===== src/rtl/gate_bist_pkg.sv =====
// Shared types and reference truth tables for the gate BIST sequencer.
package gate_bist_pkg;

  typedef enum logic [1:0] {
    StIdle,
    StApply,
    StDone
  } bist_state_t;

  localparam logic [3:0] AND2_TT  = 4'b1000;
  localparam logic [3:0] OR2_TT   = 4'b1110;
  localparam logic [3:0] XOR2_TT  = 4'b0110;
  localparam logic [3:0] NAND2_TT = 4'b0111;

endpackage


===== src/rtl/gate_bist_timer.sv =====
// Settle counter: cleared by load, advances on tick, wraps after SETTLE-1 (flagged by last).
module gate_bist_timer #(
  parameter int unsigned SETTLE = 2
) (
  input  logic clk,
  input  logic rst,
  input  logic load,
  input  logic tick,
  output logic last
);

  localparam int unsigned CW = (SETTLE > 1) ? $clog2(SETTLE) : 1;
  localparam logic [CW-1:0] CntMax = CW'(SETTLE - 1);

  logic [CW-1:0] r_cnt;

  assign last = (r_cnt == CntMax);

  always_ff @(posedge clk or posedge rst) begin
    if (rst) begin
      r_cnt <= '0;
    end else if (load) begin
      r_cnt <= '0;
    end else if (tick) begin
      r_cnt <= last ? '0 : r_cnt + 1'b1;
    end
  end

endmodule


===== src/rtl/gate_bist_ctrl.sv =====
// Exhaustive truth-table sequencer for a combinational gate under test.
// Define GATE_BIST_FAIL_LOG_EN to add first-mismatch logging outputs.
module gate_bist_ctrl
  import gate_bist_pkg::*;
#(
  parameter int unsigned               N_IN   = 2,
  parameter int unsigned               SETTLE = 2,
  parameter logic [(1 << N_IN) - 1:0]  EXP_TT = AND2_TT
) (
  input  logic            clk,
  input  logic            rst,
  input  logic            start,
  output logic [N_IN-1:0] dut_in,
  input  logic            dut_out,
  output logic            busy,
  output logic            done,
  output logic            pass,
  output logic [N_IN:0]   fail_cnt
`ifdef GATE_BIST_FAIL_LOG_EN
  ,
  output logic            first_fail_vld,
  output logic [N_IN-1:0] first_fail_idx
`endif
);

  localparam logic [N_IN-1:0] IdxMax = '1;

  bist_state_t r_state;
  logic        w_last;
  logic        w_load;
  logic        w_tick;
  logic        w_mismatch;
  logic [N_IN:0] w_fail_nxt;

  assign w_load = (r_state == StIdle) && start;
  assign w_tick = (r_state == StApply);

  // dut_in doubles as the pattern index; X/Z on the gate output counts as a mismatch
  assign w_mismatch = (dut_out !== EXP_TT[dut_in]);
  assign w_fail_nxt = fail_cnt + (N_IN + 1)'(w_mismatch);

  gate_bist_timer #(
    .SETTLE(SETTLE)
  ) u_timer (
    .clk (clk),
    .rst (rst),
    .load(w_load),
    .tick(w_tick),
    .last(w_last)
  );

  always_ff @(posedge clk or posedge rst) begin
    if (rst) begin
      r_state        <= StIdle;
      dut_in         <= '0;
      busy           <= 1'b0;
      done           <= 1'b0;
      pass           <= 1'b0;
      fail_cnt       <= '0;
`ifdef GATE_BIST_FAIL_LOG_EN
      first_fail_vld <= 1'b0;
      first_fail_idx <= '0;
`endif
    end else begin
      done <= 1'b0;
      case (r_state)
        StIdle: begin
          if (start) begin
            r_state        <= StApply;
            busy           <= 1'b1;
            dut_in         <= '0;
            fail_cnt       <= '0;
            pass           <= 1'b0;
`ifdef GATE_BIST_FAIL_LOG_EN
            first_fail_vld <= 1'b0;
            first_fail_idx <= '0;
`endif
          end
        end
        StApply: begin
          if (w_last) begin
            fail_cnt <= w_fail_nxt;
`ifdef GATE_BIST_FAIL_LOG_EN
            if (w_mismatch && !first_fail_vld) begin
              first_fail_vld <= 1'b1;
              first_fail_idx <= dut_in;
            end
`endif
            if (dut_in == IdxMax) begin
              r_state <= StDone;
              busy    <= 1'b0;
              done    <= 1'b1;
              pass    <= (w_fail_nxt == '0);
              dut_in  <= '0;
            end else begin
              dut_in <= dut_in + 1'b1;
            end
          end
        end
        StDone: r_state <= StIdle;
        default: r_state <= StIdle;
      endcase
    end
  end

endmodule


===== config.mk =====
export PLATFORM = ihp-sg13g2
export DESIGN_NAME = gate_bist_ctrl
export DESIGN_NICKNAME = d
export VERILOG_FILES = /design/src/rtl/gate_bist_pkg.sv /design/src/rtl/gate_bist_timer.sv /design/src/rtl/gate_bist_ctrl.sv
export SDC_FILE = /design/constraint.sdc
export NUM_CORES = 1
export LEC_CHECK = 0
export BUFFER_PORTS_ARGS = -buffer_cell sg13g2_buf_2
export CAP_MARGIN = 5
export CORE_UTILIZATION = 25
export CTS_CLUSTER_DIAMETER = 100
export DETAILED_ROUTE_END_ITERATION = 12
export SYNTH_ARGS = -nofsm -noshare
export SYNTH_HDL_FRONTEND = slang
export SYNTH_SLANG_ARGS = --single-unit

===== constraint.sdc =====
create_clock -name clk -period 1.2 [get_ports clk]
set_input_delay 0.18 -clock clk [delete_from_list [all_inputs] [get_ports clk]]
set_output_delay 0.18 -clock clk [all_outputs]
set_load 0.02 [all_outputs]

==> flow_summary.json <==
{
  "startpoint_type": "register",
  "crit_slowest_cell": "dfrbpq_1",
  "gp_congestion": 0.472,
  "die_area_um2": 9770,
  "portBuffers": 11,
  "fin_crit_ns": 0.931,
  "tightest_slew_ns": 0.226,
  "setup_tns_ns": 0,
  "postCtsSetupRepairBufs": 0,
  "fmax_mhz": 1070,
  "vias_per_cell": 5.71,
  "ios": 12,
  "finClkSkew_ns": 0.00373,
  "grt_usage_pct": 2.53,
  "route.metal3.wl_um": 734,
  "cp-end-kind": "register",
  "drtIter0Drc": 31,
  "cts_tree": "built",
  "drc": 0,
  "clkSinkCount": 11,
  "yosysTopAreaCellShare_pct": 52.9,
  "cts-root-buf": "buf_2",
  "drive_gt1_share_pct": 24.0,
  "status": "complete, no violations",
  "grt_max_degree": 9,
  "drv_cap": 0,
  "clockBufferDepth": 2,
  "dr.max_layer_used": "Metal3",
  "clkTransAtPathRegs_ns": 0.06,
  "grt_pass1_wl_um": 2570,
  "wl_metal4_um": 0,
  "rsz0062_at_grt": "no",
  "hold_violations": 0,
  "synthCells": 59,
  "required_ns": 1.24,
  "syn_area_per_cell_um2": 17.3,
  "fin_cells": 75,
  "path_cells": "and2_2, mux2_1, or4_1, o21ai_1",
  "drv_fanout": 0,
  "power.density_nw_per_um2": 1190,
  "synth_warnings": 1,
  "cp_slowest_stage_delay_ns": 0.22,
  "metal2_length_um": 855,
  "grt_pass1_vias": 465,
  "die_w_um": 98.9,
  "cp_max_fo": 5,
  "route.antenna.remaining_nets": 0,
  "synth_top_cells_by_area": "dfrbpq_1 (53%), o21ai_1 (6.2%), or4_1 (4.3%), inv_1 (3.7%), mux2_1 (3.6%)",
  "relSlewSlack_pct": 91.0,
  "num_rows": 16,
  "antenna_found_initial": 0,
  "grt.overflow.total": 0,
  "routedWlPerCell_um": 21.2,
  "maxSlewViolCount": 0,
  "vdd_drop_max_mv": 6.13,
  "cp.arrival_ns": 0.97,
  "yosys-top-cells-count": "dfrbpq_1 (11), inv_1 (7), o21ai_1 (7)",
  "synth_fp_nets": 63,
  "place_inst": 71,
  "vias": 428,
  "post_cts_resize_count": 0,
  "final-setup-viol-count": 0,
  "nets": 80,
  "path_class": "reg -> reg",
  "ctsHoldBuffers": 0,
  "syn2layout_area_growth_pct": 13.5,
  "synth_seq_cells": 11,
  "final_util_pct": 30.2,
  "start_util_pct": 26.6,
  "firstDrtPassIters": 3,
  "cts_buffers": 3,
  "syn-cell-area_um2": 1020,
  "period_share_pct": 77.6,
  "synth_area_leader_cell": "dfrbpq_1",
  "cts_max_level": 1,
  "synth_ff_type": "dfrbpq_1",
  "seq_area_frac_synth_pct": 52.9,
  "synth.most_common_cell": "dfrbpq_1",
  "diodes": 0,
  "tap_cells": 0,
  "core_um2": 3830,
  "synth.distinct_cells": 21,
  "hp-class": "in -> reg",
  "clkLatencyLatePin_ns": 0.16,
  "totalWireLength_um": 1590,
  "p_leak_nw": 169,
  "die_y_um": 98.9
}
cell families after synthesis:
| kind of cell | Yosys count | share of synthesized area [%] |
|---|---|---|
| AND/OR/NAND/NOR | 25 | 25.8 |
| multiplexers | 2 | 3.56 |
| XOR/XNOR | 1 | 1.42 |
| buffers and inverters | 8 | 4.63 |
| AO/OA/AOI/OAI | 12 | 11.7 |
| flip-flops | 11 | 52.9 |
through the flow:
stage                     area, µm²  hold slack, ns  total power, mW  setup slack [ns]
after floorplan                1020           0.324             1.11             0.270
after global placement         1120           0.278             1.26             0.317
after detailed placement       1120           0.280             1.27             0.287
after CTS                      1160           0.254             1.39             0.268
after global routing           1160           0.253             1.48             0.200
final                          1160           0.253             1.38             0.269
state kept, by name, summed over array words and instances, names as in the netlist:
name	count
busy	1
r_state	2
u_timer.last	1
fail_cnt	3
dut_in	2
pass	1
done	1
worst max-delay path, delay by kind of cell, from the launching register on:
kind | cells | cell delay, ns
mux | 1 | 0.20
compound gates | 1 | 0.04
flops | 1 | 0.22
simple gates | 2 | 0.35
layer usage:
layer	global-route usage (%)	up-vias
Metal1	-	248
Metal2	5.90	180
Metal3	4.37	0
Metal4	0	0
Metal5	0	-
layout make-up:
cell class                      count  area [µm²]
Multi-Input combinational cell     40         434
Sequential cell                    11         539
Timing Repair Buffer               13         114
Clock inverter                      1        5.44
Inverter                            7        38.1
Fill cell                         270        2670
Clock buffer                        3        27.2
layout by cell type, fill, tap and decap left out:
master	synthesis	layout
o21ai_1	7	7
a21oi_1	1	1
nor4_1	2	2
or4_1	3	3
nand2b_2	1	1
nand2b_1	3	3
nand3_1	4	4
mux2_1	2	2
nor3_1	1	1
a21o_1	2	2
and4_1	2	2
dfrbpq_1	11	11
and2_2	1	1
and4_2	1	1
a22oi_1	2	2
nand2_2	1	1
xnor2_1	1	1
nand2_1	4	4
buf_2	1	14
buf_1	0	2
inv_1	7	8
nor2_1	2	2
power breakdown:
group / switching, mW / internal (mW)
clock network: 0.0728 / 0.0524
logic: 0.247 / 0.206
registers: 0.103 / 0.700
path summary, 6_finish.rpt:
kind	cells past startpoint	to	slack [ns]	start
min reg2reg	2	busy	0.30	busy
max in group asynchronous	3	pass	0.63	rst
min	3	busy	0.25	start
max reg2reg	4	fail_cnt[2]	0.27	dut_in[1]
max	4	fail_cnt[2]	0.27	dut_in[1]
min in group asynchronous	2	r_state[0]	0.27	rst
(Power assumes the default switching activity.)
